<file path="src/rtl/muldiv_unit.sv">
// Iterative multiply/divide unit with architectural HI/LO registers.
// Radix-2 shift-add multiply and restoring divide on magnitudes, sign fix-up in a final cycle.
module muldiv_unit #(
  parameter int WIDTH = 32
) (
  input  logic             clk,
  input  logic             rst_n,
  input  logic             start,
  input  logic [2:0]       op,
  input  logic [WIDTH-1:0] a,
  input  logic [WIDTH-1:0] b,
  input  logic             flush,
  output logic             busy,
  output logic             done,
  output logic             div_by_zero,
  output logic [WIDTH-1:0] hi,
  output logic [WIDTH-1:0] lo
);

  localparam int CW = (WIDTH > 1) ? $clog2(WIDTH) : 1;
  localparam int W2 = 2 * WIDTH;

  localparam logic [2:0] OP_MULT  = 3'b000;
  localparam logic [2:0] OP_MULTU = 3'b001;
  localparam logic [2:0] OP_DIV   = 3'b010;
  localparam logic [2:0] OP_DIVU  = 3'b011;
  localparam logic [2:0] OP_MTHI  = 3'b100;
  localparam logic [2:0] OP_MTLO  = 3'b101;

  typedef enum logic [1:0] {S_IDLE, S_MUL, S_DIV, S_FIX} state_e;

  state_e           state_q, state_d;
  logic [CW-1:0]    cnt_q, cnt_d;
  logic [WIDTH-1:0] mcand_q, mcand_d;   // multiplicand or divisor magnitude
  logic [W2-1:0]    acc_q, acc_d;       // {product hi, multiplier} or {remainder, quotient}
  logic             neg_lo_q, neg_lo_d;
  logic             neg_hi_q, neg_hi_d;
  logic             is_div_q, is_div_d;
  logic             dz_pend_q, dz_pend_d;
  logic [WIDTH-1:0] hi_q, hi_d;
  logic [WIDTH-1:0] lo_q, lo_d;
  logic             done_q, done_d;
  logic             dz_q, dz_d;

  logic             signed_op;
  logic [WIDTH-1:0] abs_a, abs_b;
  logic [WIDTH:0]   mul_sum;
  logic [W2-1:0]    mul_next;
  logic [WIDTH:0]   rem_sh, div_diff;
  logic             qbit;
  logic [W2-1:0]    div_next;
  logic             cnt_last;

  assign signed_op = ~op[0];
  assign abs_a     = (signed_op && a[WIDTH-1]) ? -a : a;
  assign abs_b     = (signed_op && b[WIDTH-1]) ? -b : b;

  assign mul_sum  = {1'b0, acc_q[W2-1:WIDTH]} + (acc_q[0] ? {1'b0, mcand_q} : '0);
  assign mul_next = {mul_sum, acc_q[WIDTH-1:1]};

  assign rem_sh   = {acc_q[W2-1:WIDTH], acc_q[WIDTH-1]};
  assign div_diff = rem_sh - {1'b0, mcand_q};
  assign qbit     = ~div_diff[WIDTH];
  assign div_next = {(qbit ? div_diff[WIDTH-1:0] : rem_sh[WIDTH-1:0]), acc_q[WIDTH-2:0], qbit};

  assign cnt_last = (cnt_q == CW'(WIDTH - 1));

  // NOTE: every variable gets its default before the case so no path leaves it unassigned (no latches).
  always_comb begin
    state_d   = state_q;
    cnt_d     = cnt_q;
    mcand_d   = mcand_q;
    acc_d     = acc_q;
    neg_lo_d  = neg_lo_q;
    neg_hi_d  = neg_hi_q;
    is_div_d  = is_div_q;
    dz_pend_d = dz_pend_q;
    hi_d      = hi_q;
    lo_d      = lo_q;
    done_d    = 1'b0;
    dz_d      = 1'b0;

    case (state_q)
      S_IDLE: begin
        if (start && !flush) begin
          case (op)
            OP_MULT, OP_MULTU: begin
              acc_d    = {{WIDTH{1'b0}}, abs_a};
              mcand_d  = abs_b;
              neg_lo_d = signed_op & (a[WIDTH-1] ^ b[WIDTH-1]);
              neg_hi_d = 1'b0;
              is_div_d = 1'b0;
              cnt_d    = '0;
              state_d  = S_MUL;
            end
            OP_DIV, OP_DIVU: begin
              is_div_d = 1'b1;
              cnt_d    = '0;
              if (b == '0) begin
                // Divide by zero skips iterations: FIX copies acc straight to HI/LO.
                acc_d     = {a, {WIDTH{1'b1}}};
                neg_lo_d  = 1'b0;
                neg_hi_d  = 1'b0;
                dz_pend_d = 1'b1;
                state_d   = S_FIX;
              end else begin
                acc_d     = {{WIDTH{1'b0}}, abs_a};
                mcand_d   = abs_b;
                neg_lo_d  = signed_op & (a[WIDTH-1] ^ b[WIDTH-1]);
                neg_hi_d  = signed_op & a[WIDTH-1];
                dz_pend_d = 1'b0;
                state_d   = S_DIV;
              end
            end
            OP_MTHI: hi_d = a;
            OP_MTLO: lo_d = a;
            default: ;
          endcase
        end
      end
      S_MUL: begin
        acc_d = mul_next;
        cnt_d = cnt_q + CW'(1);
        if (cnt_last) state_d = S_FIX;
      end
      S_DIV: begin
        acc_d = div_next;
        cnt_d = cnt_q + CW'(1);
        if (cnt_last) state_d = S_FIX;
      end
      S_FIX: begin
        if (is_div_q) begin
          hi_d = neg_hi_q ? -acc_q[W2-1:WIDTH] : acc_q[W2-1:WIDTH];
          lo_d = neg_lo_q ? -acc_q[WIDTH-1:0] : acc_q[WIDTH-1:0];
        end else begin
          {hi_d, lo_d} = neg_lo_q ? -acc_q : acc_q;
        end
        done_d    = 1'b1;
        dz_d      = dz_pend_q;
        dz_pend_d = 1'b0;
        state_d   = S_IDLE;
      end
      default: state_d = S_IDLE;
    endcase

    if (flush && state_q != S_IDLE) begin
      state_d   = S_IDLE;
      hi_d      = hi_q;
      lo_d      = lo_q;
      done_d    = 1'b0;
      dz_d      = 1'b0;
      dz_pend_d = 1'b0;
    end
  end

  // NOTE: state registers use non-blocking assignments so all flops update together at the edge.
  always_ff @(posedge clk or negedge rst_n) begin
    if (!rst_n) begin
      state_q   <= S_IDLE;
      cnt_q     <= '0;
      mcand_q   <= '0;
      acc_q     <= '0;
      neg_lo_q  <= 1'b0;
      neg_hi_q  <= 1'b0;
      is_div_q  <= 1'b0;
      dz_pend_q <= 1'b0;
      hi_q      <= '0;
      lo_q      <= '0;
      done_q    <= 1'b0;
      dz_q      <= 1'b0;
    end else begin
      state_q   <= state_d;
      cnt_q     <= cnt_d;
      mcand_q   <= mcand_d;
      acc_q     <= acc_d;
      neg_lo_q  <= neg_lo_d;
      neg_hi_q  <= neg_hi_d;
      is_div_q  <= is_div_d;
      dz_pend_q <= dz_pend_d;
      hi_q      <= hi_d;
      lo_q      <= lo_d;
      done_q    <= done_d;
      dz_q      <= dz_d;
    end
  end

  assign busy        = (state_q != S_IDLE);
  assign done        = done_q;
  assign div_by_zero = dz_q;
  assign hi          = hi_q;
  assign lo          = lo_q;

endmodule

</file>
<file path="config.mk">
export PLATFORM = ihp-sg13g2
export DESIGN_NAME = muldiv_unit
export DESIGN_NICKNAME = d
export VERILOG_FILES = /design/src/rtl/muldiv_unit.sv
export SDC_FILE = /design/constraint.sdc
export NUM_CORES = 1
export LEC_CHECK = 0
export BUFFER_PORTS_ARGS = -buffer_cell sg13g2_buf_2
export CAP_MARGIN = 20
export CORE_MARGIN = 25
export CORE_UTILIZATION = 35
export DETAILED_ROUTE_END_ITERATION = 8
export SETUP_SLACK_MARGIN = 0.05
export SYNTH_ARGS = -nofsm -noshare
export SYNTH_HDL_FRONTEND = slang
export SYNTH_SLANG_ARGS = --single-unit
export TNS_END_PERCENT = 1
</file>
<file path="constraint.sdc">
create_clock -name clk -period 7.9 [get_ports clk]
set_clock_uncertainty 0.15 [all_clocks]
set_input_delay 0.79 -clock clk [delete_from_list [all_inputs] [get_ports clk]]
set_output_delay 0.79 -clock clk [all_outputs]
set_load 0.02 [all_outputs]
</file>
<file path="ihp-sg13g2_excerpts/config.mk">
# Excerpt of ihp-sg13g2/config.mk
# A value set with ?= is a default, which the design's own settings replace.
export DONT_USE_CELLS += \
sg13g2_lgcp_1 \
sg13g2_sighold \
sg13g2_slgcp_1 \
sg13g2_dfrbp_2
export MIN_ROUTING_LAYER    ?= Metal2
export MAX_ROUTING_LAYER    ?= Metal5
</file>
<file path="ihp-sg13g2_excerpts/tech.lef">
# Excerpt of ihp-sg13g2/lef/sg13g2_tech.lef
LAYER Metal1
  TYPE ROUTING ;
  DIRECTION HORIZONTAL ;
  PITCH 0.42 ;
  WIDTH 0.16 ;
END Metal1
LAYER Metal2
  TYPE ROUTING ;
  DIRECTION VERTICAL ;
  PITCH 0.48 ;
  WIDTH 0.20 ;
END Metal2
LAYER Metal3
  TYPE ROUTING ;
  DIRECTION HORIZONTAL ;
  PITCH 0.42 ;
  WIDTH 0.20 ;
END Metal3
LAYER Metal4
  TYPE ROUTING ;
  DIRECTION VERTICAL ;
  PITCH 0.48 ;
  WIDTH 0.20 ;
END Metal4
LAYER Metal5
  TYPE ROUTING ;
  DIRECTION HORIZONTAL ;
  PITCH 0.42 ;
  WIDTH 0.20 ;
END Metal5
# Excerpt of ihp-sg13g2/lef/sg13g2_stdcell.lef
SITE CoreSite
  CLASS CORE ;
  SIZE 0.48 BY 3.78 ;
END CoreSite
</file>
<file path="ihp-sg13g2_excerpts/setRC.tcl">
# Excerpt of ihp-sg13g2/setRC.tcl
# kohm/um and pF/um, for estimates until the routed wires are extracted.
set_layer_rc -layer Metal2 -resistance 2.53519E-03 -capacitance 1.69121E-04
set_layer_rc -layer Metal3 -resistance 1.54329E-03 -capacitance 1.82832E-04
set_layer_rc -layer Metal4 -resistance 6.31424E-04 -capacitance 1.66454E-04
set_layer_rc -layer Metal5 -resistance 6.84051E-04 -capacitance 8.57431E-05
set_wire_rc -signal -resistance 2.07259E-03 -capacitance 1.73072E-04
set_wire_rc -clock -resistance 2.48603E-03 -capacitance 1.44812E-04
</file>
<file path="ihp-sg13g2_excerpts/cells.lib">
/* Parts of the Liberty data used for synthesis and timing (excerpt, values as in the source). It
   holds, for a selection of cell families, the type with the most instances after synthesis of run
   1. Some cells of the worst setup path after synthesis of run 1 are included. Delay tables are
   given for some arcs of that path, cut to the rows and columns near its slews and loads. Of an
   arc's conditions, only those that set its delay on the path are kept. The other tables are
   samples, cut to their first index points. Other cells, attributes and tables are omitted. */
/* ihp-sg13g2/lib/sg13g2_stdcell_typ_1p20V_25C.lib */
library (sg13g2_stdcell_typ_1p20V_25C) {
  delay_model : table_lookup;
  capacitive_load_unit (1,pf);
  leakage_power_unit : "1pW";
  time_unit : "1ns";
  voltage_unit : "1V";
  nom_temperature : 25;
  nom_voltage : 1.2;
  operating_conditions (sg13g2_stdcell_typ_1p20V_25C) {
    process : 1;
    temperature : 25;
    voltage : 1.2;
  }
  power_lut_template (POWER_7x7ds1) {
    variable_1 : input_transition_time;
    variable_2 : total_output_net_capacitance;
  }
  lu_table_template (TIMING_DELAY_7x7ds1) {
    variable_1 : input_net_transition;
    variable_2 : total_output_net_capacitance;
  }
  cell (sg13g2_buf_1) {
    area : 7.2576;
    cell_leakage_power : 110.317;
    pin (X) {
      direction : "output";
      function : "A";
    }
    pin (A) {
      direction : "input";
      capacitance : 0.00226339;
    }
  }
  cell (sg13g2_nand2_1) {
    area : 7.2576;
    cell_leakage_power : 81.2456;
    pin (Y) {
      direction : "output";
      function : "!(A*B)";
    }
    pin (A) {
      direction : "input";
      capacitance : 0.00288593;
    }
    pin (B) {
      direction : "input";
      capacitance : 0.00297812;
    }
  }
  cell (sg13g2_nor2_1) {
    area : 7.2576;
    cell_leakage_power : 82.9235;
    pin (Y) {
      direction : "output";
      function : "!(A+B)";
    }
    pin (A) {
      direction : "input";
      capacitance : 0.00304068;
    }
    pin (B) {
      direction : "input";
      capacitance : 0.00291906;
    }
  }
  cell (sg13g2_nor2b_1) {
    area : 9.072;
    pin (Y) {
      direction : "output";
      function : "!(A+!B_N)";
      timing () {
        related_pin : "B_N";
        timing_sense : positive_unate;
        timing_type : combinational;
        cell_rise (TIMING_DELAY_7x7ds1) {
          index_1 ("0.0966, 0.174, 0.3294");
          index_2 ("0.001, 0.0234");
          values ( \
            "0.105429, 0.236985", \
            "0.126989, 0.258726", \
            "0.15766, 0.290193" \
          );
        }
      }
    }
    pin (A) {
      direction : "input";
      capacitance : 0.00292348;
    }
    pin (B_N) {
      direction : "input";
      capacitance : 0.00226593;
    }
  }
  cell (sg13g2_o21ai_1) {
    area : 9.072;
    cell_leakage_power : 126.64;
    pin (Y) {
      direction : "output";
      function : "!((A1+A2)*B1)";
      timing () {
        related_pin : "B1";
        timing_sense : negative_unate;
        timing_type : combinational;
        when : "(!A1 * A2)";
        cell_fall (TIMING_DELAY_7x7ds1) {
          index_1 ("0.0186, 0.0966");
          index_2 ("0.001, 0.0234");
          values ( \
            "0.0305325, 0.125421", \
            "0.0513187, 0.164905" \
          );
        }
      }
      internal_power () {
        related_pin : "B1";
        rise_power (POWER_7x7ds1) {
          index_1 ("0.0186, 0.0966, 0.174");
          index_2 ("0.001, 0.0234, 0.039");
          values ( \
            "0.00172614, 0.00224959, 0.00224182", \
            "0.00156982, 0.00200902, 0.00204874", \
            "0.00172095, 0.00186158, 0.00200056" \
          );
        }
      }
    }
    pin (A1) {
      direction : "input";
      capacitance : 0.00337155;
    }
    pin (A2) {
      direction : "input";
      capacitance : 0.0033406;
    }
    pin (B1) {
      direction : "input";
      capacitance : 0.00320963;
    }
  }
  cell (sg13g2_or3_1) {
    area : 12.7008;
    pin (X) {
      direction : "output";
      function : "(A+B+C)";
      timing () {
        related_pin : "A";
        timing_sense : positive_unate;
        timing_type : combinational;
        cell_fall (TIMING_DELAY_7x7ds1) {
          index_1 ("0.0186, 0.0966, 0.174");
          index_2 ("0.001, 0.0234");
          values ( \
            "0.132965, 0.207909", \
            "0.159973, 0.235072", \
            "0.178827, 0.255109" \
          );
        }
      }
    }
    pin (A) {
      direction : "input";
      capacitance : 0.00259423;
    }
    pin (B) {
      direction : "input";
      capacitance : 0.00252763;
    }
    pin (C) {
      direction : "input";
      capacitance : 0.00240308;
    }
  }
  cell (sg13g2_xor2_1) {
    area : 14.5152;
    pin (X) {
      direction : "output";
      function : "(A^B)";
      timing () {
        related_pin : "B";
        timing_sense : positive_unate;
        timing_type : combinational;
        when : "!A";
        cell_rise (TIMING_DELAY_7x7ds1) {
          index_1 ("0.0186, 0.0966, 0.174");
          index_2 ("0.001, 0.0234");
          values ( \
            "0.0748588, 0.203347", \
            "0.106176, 0.236836", \
            "0.127468, 0.258204" \
          );
        }
      }
    }
    pin (A) {
      direction : "input";
      capacitance : 0.00574527;
    }
    pin (B) {
      direction : "input";
      capacitance : 0.00513561;
    }
  }
}
</file>
# [Use of the excerpt's cells after synthesis of run 1]
[synth_cell_usage] lib_cell="o21ai_1" n=266 total_area_um2=2413.2
[synth_cell_usage] lib_cell="nor2_1" n=239 total_area_um2=1734.6
[synth_cell_usage] lib_cell="buf_1" n=229 total_area_um2=1662.0
[synth_cell_usage] lib_cell="nand2_1" n=223 total_area_um2=1618.4
[synth_cell_usage] lib_cell="xor2_1" n=53 total_area_um2=769.3
[synth_cell_usage] lib_cell="nor2b_1" n=47 total_area_um2=426.4
[synth_cell_usage] lib_cell="or3_1" n=10 total_area_um2=127.0
[synth_cell_usage] lib_cell="types not in the excerpt (29)" n=1266 total_area_um2=20473.0
[synth_cell_usage] lib_cell="total" n=2333 total_area_um2=29223.9

# [Worst setup path after synthesis of run 1, arc by arc]
# No wires, ideal clock.
[synth_path_start] kind="input port to flip-flop" port_arrival_ns=0.7900
[synth_arcs] lib_cell="buf_4" pins="A -> X" edge_in_out="fall -> fall" input_slew_ns=0.0000 output_load_pF=0.0145 arc_delay_ns=0.0628 t_out_ns=0.8528
[synth_arcs] lib_cell="or3_1" pins="A -> X" edge_in_out="fall -> fall" input_slew_ns=0.0256 output_load_pF=0.0022 arc_delay_ns=0.1395 t_out_ns=0.9923
[synth_arcs] lib_cell="buf_1" pins="A -> X" edge_in_out="fall -> fall" input_slew_ns=0.0320 output_load_pF=0.0084 arc_delay_ns=0.0767 t_out_ns=1.0691
[synth_arcs] lib_cell="nor4_1" pins="D -> Y" edge_in_out="fall -> rise" input_slew_ns=0.0364 output_load_pF=0.0053 arc_delay_ns=0.1287 t_out_ns=1.1978
[synth_arcs] lib_cell="nor2b_1" pins="B_N -> Y" edge_in_out="rise -> rise" input_slew_ns=0.1532 output_load_pF=0.0027 arc_delay_ns=0.1310 t_out_ns=1.3288
[synth_arcs] lib_cell="buf_2" pins="A -> X" edge_in_out="rise -> rise" input_slew_ns=0.0442 output_load_pF=0.0231 arc_delay_ns=0.1024 t_out_ns=1.4311
[synth_arcs] lib_cell="and4_1" pins="C -> X" edge_in_out="rise -> rise" input_slew_ns=0.0587 output_load_pF=0.0062 arc_delay_ns=0.1694 t_out_ns=1.6005
[synth_arcs] lib_cell="nand2b_1" pins="B -> Y" edge_in_out="rise -> fall" input_slew_ns=0.0516 output_load_pF=0.0111 arc_delay_ns=0.0927 t_out_ns=1.6932
[synth_arcs] lib_cell="or4_1" pins="D -> X" edge_in_out="fall -> fall" input_slew_ns=0.0793 output_load_pF=0.0026 arc_delay_ns=0.1670 t_out_ns=1.8602
[synth_arcs] lib_cell="buf_2" pins="A -> X" edge_in_out="fall -> fall" input_slew_ns=0.0408 output_load_pF=0.0111 arc_delay_ns=0.0850 t_out_ns=1.9452
[synth_arcs] lib_cell="or4_1" pins="D -> X" edge_in_out="fall -> fall" input_slew_ns=0.0310 output_load_pF=0.0026 arc_delay_ns=0.1509 t_out_ns=2.0962
[synth_arcs] lib_cell="buf_2" pins="A -> X" edge_in_out="fall -> fall" input_slew_ns=0.0408 output_load_pF=0.0111 arc_delay_ns=0.0850 t_out_ns=2.1812
[synth_arcs] lib_cell="or4_1" pins="D -> X" edge_in_out="fall -> fall" input_slew_ns=0.0310 output_load_pF=0.0026 arc_delay_ns=0.1509 t_out_ns=2.3322
[synth_arcs] lib_cell="buf_2" pins="A -> X" edge_in_out="fall -> fall" input_slew_ns=0.0408 output_load_pF=0.0119 arc_delay_ns=0.0861 t_out_ns=2.4183
[synth_arcs] lib_cell="o21ai_1" pins="A2 -> Y" edge_in_out="fall -> rise" input_slew_ns=0.0322 output_load_pF=0.0052 arc_delay_ns=0.0935 t_out_ns=2.5118
[synth_arcs] lib_cell="xor2_1" pins="B -> X" edge_in_out="rise -> rise" input_slew_ns=0.0908 output_load_pF=0.0031 arc_delay_ns=0.1161 t_out_ns=2.6278
[synth_arcs] lib_cell="a21oi_1" pins="A2 -> Y" edge_in_out="rise -> fall" input_slew_ns=0.0539 output_load_pF=0.0032 arc_delay_ns=0.0662 t_out_ns=2.6941
[synth_arcs] lib_cell="o21ai_1" pins="A2 -> Y" edge_in_out="fall -> rise" input_slew_ns=0.0444 output_load_pF=0.0033 arc_delay_ns=0.0846 t_out_ns=2.7787
[synth_arcs] lib_cell="o21ai_1" pins="B1 -> Y" edge_in_out="rise -> fall" input_slew_ns=0.0729 output_load_pF=0.0014 arc_delay_ns=0.0471 t_out_ns=2.8258
[synth_path_end] t_arrival_ns=2.8258 required_time_ns=7.6261 setup_slack_ns=4.8003

==> results.json, run 1 <==
{
  "antenna_found_initial": 0,
  "cp-end-kind": "register",
  "final_layout_size_suffix_gt1_frac": 0.0839,
  "critPathBufInv": 5,
  "timing.fmax_ghz": 0.253,
  "syn_to_final_growth_pct": 9.10,
  "clock_latency_ns": 0.30,
  "drtIter0Drc": 1146,
  "worstMarginPinSlew_ns": 0.646,
  "synth_warnings": 1,
  "timing.critical_path.from_type": "primary input",
  "path_cells": "buf_2, nor4_2, and4_1, nand4_1, or3_1, nor4_2, nand4_1, nand2_1, buf_1, buf_1, buf_1, buf_1, nor2_1, a21oi_1",
  "synth_simple_gate_area_frac": 0.247,
  "diodes": 0,
  "ant_nets": 0,
  "io_pins": 138,
  "grtUsageTotal": 0.0861,
  "clk_pin_slew_ns": 0.02,
  "dp.cells": 2393,
  "synth_seq_cells": 173,
  "power.density_nw_per_um2": 207,
  "htreeDepth": 5,
  "hold_buffers": 0,
  "grt_pass1_wl_mm": 117,
  "crit_top_cell": "buf_1",
  "finalSetupViolCount": 0,
  "grt-ovfl-total": 0,
  "finalNonFillerCells": 2455,
  "grt_setup_unrepaired": "false",
  "ys_seq_area_frac": 0.290,
  "finish.net_count": 2515,
  "crit_arrival_ns": 3.98,
  "cts_buffers": 49,
  "cp_data_required_time_ns": 7.92,
  "synthMuxAreaShare": 0.0310,
  "grt_pass1_vias": 16345,
  "core-area_um2": 82900,
  "rows": 76,
  "cts_sinks": 173,
  "cts_setup_buffers": 0,
  "nWellTaps": 0,
  "ys_types": 36,
  "period_minus_slack_ns": 3.96,
  "port_buffers": 137,
  "clock_path_buffers": 3,
  "power_uw": 6600,
  "synth_compound_area_frac": 0.217,
  "path_delay_family": "simple AND/OR/NAND/NOR gates",
  "drv_fanout": 1,
  "cap_viol_max_count": 0,
  "ir_drop_uv": 9670,
  "syn_inst": 2333,
  "hold_viol_final": 0,
  "nFillCells": 5350,
  "crit_path_top_delay_cell": "nand4_1",
  "die_area_um2": 115000,
  "grt_max_degree": 17,
  "syn_area_um2": 29200,
  "syn_nets": 2404,
  "cpPeakStageDelay_ns": 0.61,
  "worstHoldPathType": "reg2reg",
  "status": "finished, violations left",
  "leakagePower_uw": 3.34,
  "initial_core_util": 0.353,
  "failed_checks": "fanout limit",
  "worstPathMaxFanout": 8,
  "vias_per_cell": 6.85,
  "vias": 16826,
  "post-route-period-util": 0.501,
  "crit_type": "in2reg",
  "drv_slew": 0,
  "cts_tree": "built",
  "max_slew_margin": 0.742,
  "cts_resized": 0,
  "place_hpwl_mm": 64.6,
  "drt_first_pass_iters": 5,
  "clockRootBuffer": "buf_16",
  "wl_per_cell_um": 31.9,
  "fin_setup_tns_ns": 0,
  "chipWidth_um": 339,
  "finalWirelength_mm": 78.3,
  "drc": 0,
  "gp_congestion": 0.523,
  "avgSynthCellArea_um2": 12.5,
  "die_h_um": 339,
  "synth_comb_area_leader": "simple AND/OR/NAND/NOR gates",
  "synth_xor_xnor_area_share": 0.109
}
-- logic make-up (layout without fill, tap and decap cells) --
logic type / Yosys count / count (layout)
DFF: 173 / 173
and+or+nand+nor: 844 / 844
xor gates and xnor gates: 219 / 219
muxes: 50 / 50
buffers and inverters: 409 / 531
AOI/OAI and AO/OA: 638 / 638
-- synth_stat cells (all sizes together) --
master  count  area, um^2
buf       304        2520
o21ai     266        2410
nor2      242        1770
nand2     226        1650
a21oi     219        2000
dfrbpq    173        8480
xnor2     166        2410
inv       105         573
nor3       70         657
a22oi      66         716
a221oi     56         813
xor2       53         769
mux2       50         907
nand2b     49         445
nor2b      49         452
and2       42         381
nor4       38         479
nand3      37         336
a21o       31         394
nand4      21         229
or2        21         191
and3       19         241
or3        10         127
nand3b      7        88.9
or4         7         102
and4        6        87.1
-- cell usage in the layout (no fill, tap or decap), types with 37 or more instances in the layout --
master / n
inv_1: 117
o21ai_1: 266
a221oi_1: 56
a22oi_1: 66
buf_1: 227
nand3_1: 37
xor2_1: 53
mux2_1: 50
xnor2_1: 166
nand2b_1: 49
nor2_1: 239
dfrbpq_1: 173
buf_2: 137
a21oi_1: 217
nand2_1: 223
nor2b_1: 47
buf_16: 49
and2_1: 42
nor3_1: 67
-- sequential cells by signal, indices dropped and copies added, names as in the netlist --
register and flops:
neg_hi_q 1, hi 32, state_q 2, done 1, acc_q 64, cnt_q 5, mcand_q 32, lo 32
div_by_zero 1, dz_pend_q 1, is_div_q 1, neg_lo_q 1
-- worst min-delay path: cells and delay by family, from the launching register on --
family	cells	cell delay, ns
AO/OA/AOI/OAI	1	0.04
flip-flops	1	0.17
AND/OR/NAND/NOR	1	0.04
-- final cells by class --
| class | count | area (um^2) | share of cell area |
|---|---|---|---|
| inverters | 105 | 573 | 0.0180 |
| repair buffers | 364 | 2890 | 0.0906 |
| clock inverters | 13 | 70.8 | 0.00222 |
| clock buffers | 49 | 2220 | 0.0697 |
| multi-input cells | 1751 | 17700 | 0.554 |
| flip-flops and latches | 173 | 8480 | 0.266 |
-- per-layer routing --
metal   vias to the layer above  global-route usage  wire length, um
Metal1                     8214                   -                -
Metal2                     7896               0.193            35600
Metal3                      699               0.150            37900
Metal4                       17             0.00554             4660
Metal5                        -            0.000324              153
-- per-stage QoR --
stage                     hold WS (ns)   util  instance area (um^2)  setup slack [ns]
after floorplan                  0.105      -                 29200              4.80
after global placement           0.122  0.357                 29600              3.81
after detailed placement         0.127  0.357                 29600              3.65
after CTS                        0.134  0.385                 31900              3.98
after global routing             0.150  0.385                 31900              3.71
final                            0.130  0.385                 31900              3.94
-- path summary, 6_finish.rpt --
path / startpoint / endpoint / slack [ns] / depth (start not counted)
setup / recovery: b[0] / mcand_q[2] / 3.94 / 14
min in group asynchronous: rst_n / acc_q[30] / 0.80 / 2
max in group asynchronous: rst_n / acc_q[49] / 5.88 / 6
hold reg to reg: hi[0] / hi[0] / 0.13 / 2
hold / removal: hi[0] / hi[0] / 0.13 / 2
setup reg to reg: mcand_q[1] / acc_q[37] / 4.14 / 16
-- power breakdown --
group	internal (uW)	switching (uW)	total (uW)
logic	1250	2060	3300
clock network	903	357	1260
registers	1760	278	2030
total	3910	2690	6600
(Power assumes the default switching activity.)
==> inputs of run 2 (changes only) <==
Clock period 7.9 ns to 4 ns, I/O delays scaled along.
==> results.json, run 2 (synthesis gave the netlist of run 1 again) <==
{
  "status": "finished, violations left",
  "failed_checks": "fanout limit",
  "rows": 76,
  "cts_sinks": 173,
  "clockRootBuffer": "buf_16",
  "power.density_nw_per_um2": 410,
  "grt-ovfl-total": 0,
  "drv_slew": 0,
  "drv_fanout": 1,
  "antenna_found_initial": 0,
  "routed-wl-metal3_mm": 38.7,
  "grtUsageTotal": 0.0879,
  "grt_setup_unrepaired": "false",
  "worstMarginPinSlew_ns": 0.573,
  "io_pins": 138,
  "die_area_um2": 115000,
  "finalWirelength_mm": 79.6,
  "cts_tree": "built",
  "finalSetupViolCount": 0,
  "cp_data_required_time_ns": 4.00,
  "final_common_cell": "o21ai_1",
  "drc": 0,
  "wl_metal2_mm": 36.5,
  "port_buffers": 137,
  "chipWidth_um": 339,
  "clock_latency_ns": 0.30,
  "crit_top_cell": "a221oi_1",
  "grt_pass1_wl_mm": 119,
  "path_delay_family": "compound AO/OA/AOI/OAI gates",
  "diodes": 0,
  "finish.net_count": 2524,
  "gp_congestion": 0.520,
  "drtIter0Drc": 1067,
  "nWellTaps": 0,
  "timing.critical_path.from_type": "register",
  "power_uw": 13100,
  "worstHoldPathType": "reg2reg",
  "worstPathMaxFanout": 8,
  "leakagePower_uw": 3.33,
  "cp-end-kind": "register",
  "max_slew_margin": 0.772,
  "ir_drop_uv": 27700,
  "vias_per_cell": 6.83,
  "cap_viol_max_count": 0,
  "syn_to_final_growth_pct": 9.36,
  "fin_setup_tns_ns": 0,
  "crit_path_top_delay_cell": "a221oi_1",
  "initial_core_util": 0.353,
  "drt_first_pass_iters": 4,
  "period_minus_slack_ns": 3.36,
  "final_layout_size_suffix_gt1_frac": 0.0856,
  "post-route-period-util": 0.839,
  "cts_resized": 0,
  "routed-wl-metal4_mm": 4.33,
  "grt_pass1_vias": 16283,
  "vias": 16820,
  "timing.fmax_ghz": 0.298,
  "regMostFlops": "acc_q",
  "die_h_um": 339,
  "ant_nets": 0,
  "htreeDepth": 5,
  "cpPeakStageDelay_ns": 0.35,
  "clk_pin_slew_ns": 0.02,
  "cts_setup_buffers": 0,
  "wl_per_cell_um": 32.3,
  "cts_buffers": 49,
  "clock_path_buffers": 3,
  "largest_reg_flops": 64,
  "core-area_um2": 82900,
  "crit_type": "reg2reg",
  "place_hpwl_mm": 65.8,
  "crit_arrival_ns": 3.36,
  "path_cells": "buf_1, nand2b_1, a221oi_1, or2_1, a221oi_1, a221oi_1, a221oi_1, a221oi_1, nor4_1, nor4_1, and4_1, buf_2, buf_2, nor2_1, xnor2_1, o21ai_1",
  "hold_buffers": 0,
  "hold_viol_final": 0,
  "grt_max_degree": 17,
  "critPathBufInv": 3,
  "layout_common_cells": "o21ai_1, nor2_1, buf_1"
}
-- run 2: where the power goes --
part           switching, uW  internal [uW]
Clock                    730           1780
Sequential               540           3470
Combinational           4080           2480
Total                   5350           7730
-- run 2: worst min-delay path, cell delays in order, from the launching register on --
cell and delay [ns]:
dfrbpq_1 0.17, nand2_1 0.03, o21ai_1 0.04
-- run 2: layout make-up --
class / instances / area, um^2
Inverter: 105 / 573
Clock buffer: 49 / 2220
Multi-Input combinational cell: 1751 / 17700
Clock inverter: 13 / 70.8
Sequential cell: 173 / 8480
Timing Repair Buffer: 373 / 2960
Fill cell: 5399 / 50900
-- run 2: worst paths after layout --
path	slack, ns	cells after the start	start	end
max in group asynchronous	2.40	5	rst_n	acc_q[39]
min reg2reg	0.13	2	mcand_q[20]	mcand_q[20]
max	0.64	16	mcand_q[1]	acc_q[38]
min in group asynchronous	0.39	2	rst_n	acc_q[23]
max reg2reg	0.64	16	mcand_q[1]	acc_q[38]
min	0.13	2	mcand_q[20]	mcand_q[20]
-- run 2: layer usage --
layer | up-vias | GRT usage | share of wire
Metal5 | - | 0 | 0.000013
Metal4 | 2 | 0.00383 | 0.054
Metal3 | 682 | 0.153 | 0.49
Metal2 | 7888 | 0.200 | 0.46
Metal1 | 8248 | - | -
-- run 2: per-stage QoR --
step	area (um^2)	setup WS, ns	utilization	hold slack [ns]	cells
after floorplan	29200	1.29	-	0.105	2333
after global placement	29700	0.623	0.358	0.122	2402
after detailed placement	29700	0.473	0.358	0.126	2402
after CTS	32000	0.650	0.386	0.130	2464
after global routing	32000	0.322	0.386	0.153	2464
final	32000	0.642	0.386	0.127	2464
==> inputs of run 3 (changes only) <==
Clock period 4 ns to 2.9 ns, I/O delays scaled along.
==> results.json, run 3 (synthesis gave the netlist of run 1 again) <==
{
  "status": "finished, violations left",
  "failed_checks": "fanout limit",
  "clock_power_share": 0.186,
  "placed_cell_area_um2": 30300,
  "fin_ws_ns": 0.150,
  "comb_power_share": 0.515,
  "routed-wl-metal4_mm": 4.64,
  "worstHoldPathType": "in2reg",
  "crit_arrival_ns": 2.77,
  "gp_congestion": 0.515,
  "port_buffers": 137,
  "cp_data_required_time_ns": 2.92,
  "cpPeakStageDelay_ns": 0.26,
  "syn_to_final_growth_pct": 12.2,
  "path_cells": "buf_2, or2_1, o21ai_1, nor4_2, a221oi_1, nor2b_1, a221oi_1, nor3_1, buf_2, nor2_1, a221oi_1, a21oi_1, xor2_1, a221oi_1, o21ai_1",
  "drt_first_pass_iters": 5,
  "crit_top_cell": "a221oi_1",
  "htreeDepth": 5,
  "die_h_um": 339,
  "final_common_cell": "buf_1",
  "timing.critical_path.from_type": "register",
  "fin_util": 0.396,
  "io_pins": 138,
  "nFillCells": 5307,
  "cts_tree": "built",
  "grt_pass1_wl_mm": 119,
  "finalSetupViolCount": 0,
  "leakagePower_uw": 3.30,
  "setup.worst_path.start": "acc_q[36]",
  "worst_hold_slack_ns": 0.0666,
  "power_uw": 18500,
  "initial_core_util": 0.353,
  "postLayoutCellArea_um2": 32800,
  "ant_nets": 0,
  "timing.fmax_ghz": 0.364,
  "hold_viol_final": 0,
  "drc": 0,
  "finalWirelength_mm": 80.3,
  "p_sw_frac": 0.406,
  "worstPathMaxFanout": 7,
  "drv_slew": 0,
  "crit_type": "reg2reg",
  "period_minus_slack_ns": 2.75,
  "antenna_found_initial": 0,
  "clock_path_buffers": 3,
  "cts_buffers": 49,
  "core-area_um2": 82900,
  "p_int_uw": 11000,
  "cts_sinks": 173,
  "routed-wl-metal3_mm": 38.3,
  "finish.net_count": 2606,
  "place_hpwl_mm": 66.1,
  "cp-end-kind": "register",
  "regMostFlops": "acc_q",
  "layout_common_cells": "buf_1, o21ai_1, nor2_1",
  "power.density_nw_per_um2": 564,
  "worstMarginPinSlew_ns": 0.556,
  "clk_pin_slew_ns": 0.02,
  "place_worst_setup_slack_ns": -0.0454,
  "r2r-start": "acc_q[36]",
  "die_area_um2": 115000,
  "ir_drop_uv": 8260,
  "nWellTaps": 0,
  "diodes": 0,
  "p_sw_uw": 7510,
  "hold_buffers": 0,
  "p_seq_frac": 0.298,
  "chipWidth_um": 339,
  "critPathBufInv": 2,
  "wl_per_cell_um": 31.5,
  "clockRootBuffer": "buf_16",
  "path_delay_family": "compound AO/OA/AOI/OAI gates",
  "largest_reg_flops": 64,
  "drv_fanout": 1,
  "final_layout_size_suffix_gt1_frac": 0.0990,
  "grt_setup_unrepaired": "true",
  "grt-ovfl-total": 0,
  "grtUsageTotal": 0.0878,
  "hp-start": "flush",
  "grt_max_degree": 17,
  "clock_latency_ns": 0.31,
  "cap_viol_max_count": 0,
  "vias_per_cell": 6.72,
  "max_slew_margin": 0.778,
  "crit_path_top_delay_cell": "dfrbpq_1",
  "rows": 76,
  "vias": 17111,
  "grt_pass1_vias": 16404,
  "drtIter0Drc": 1246,
  "wl_metal2_mm": 37.2,
  "post-route-period-util": 0.948
}
-- run 3: metal layers --
metal	track usage	part of all wire	up-vias
Metal1	-	-	8409
Metal2	0.204	0.46	8002
Metal3	0.151	0.48	681
Metal4	0.00150	0.058	19
Metal5	0.000265	0.0023	-
-- run 3: worst register-to-register path, stage delays in order, from the launching register on --
cell and delay (ns):
dfrbpq_1 0.26, buf_2 0.16, or2_1 0.13, o21ai_1 0.08, nor4_2 0.26, a221oi_1 0.22
nor2b_1 0.14, a221oi_1 0.18, nor3_1 0.14, buf_2 0.13, nor2_1 0.04, a221oi_1 0.18
a21oi_1 0.12, xor2_1 0.16, a221oi_1 0.20, o21ai_1 0.07
-- run 3: final timing paths --
check | to | slack (ns) | cells past startpoint
min in group asynchronous | acc_q[20] | 0.12 | 1
worst max-delay path | acc_q[57] | 0.15 | 15
worst min-delay path | state_q[1] | 0.07 | 2
worst min register to register | lo[7] | 0.13 | 2
worst max register to register | acc_q[57] | 0.15 | 15
max in group asynchronous | acc_q[35] | 1.68 | 4
-- run 3: layout make-up --
type,instances,area [um^2],share of cell area
repair buffers,455,3730,0.114
inverters,105,577,0.0176
multi-input cells,1751,17700,0.540
clock buffers,49,2220,0.0678
clock inverters,13,70.8,0.00216
flip-flops and latches,173,8490,0.259
-- run 3: what timing repair did --
item / in CTS / in global routing
pin swaps: 1 / 18
gates resized for setup: 0 / 17
endpoints found under the setup margin: 26 / 39
setup buffers: 1 / 17
-- run 3: through the flow --
stage | instances | setup TNS (ns)
after floorplan | 2333 | 0
after global placement | 2466 | 0
after detailed placement | 2466 | -0.265
after CTS | 2529 | 0
after global routing | 2546 | 0
final | 2546 | 0
-- run 3: power by group through the flow --
stage | clock network, uW | registers, uW | logic (uW)
3_5_place_dp | 0 | 5530 | 9200
3_3_place_gp | 0 | 5510 | 9050
6_report | 3450 | 5520 | 9530
4_1_cts | 3450 | 5510 | 9240
2_1_floorplan | 0 | 5250 | 6890
5_1_grt | 3570 | 5640 | 10400
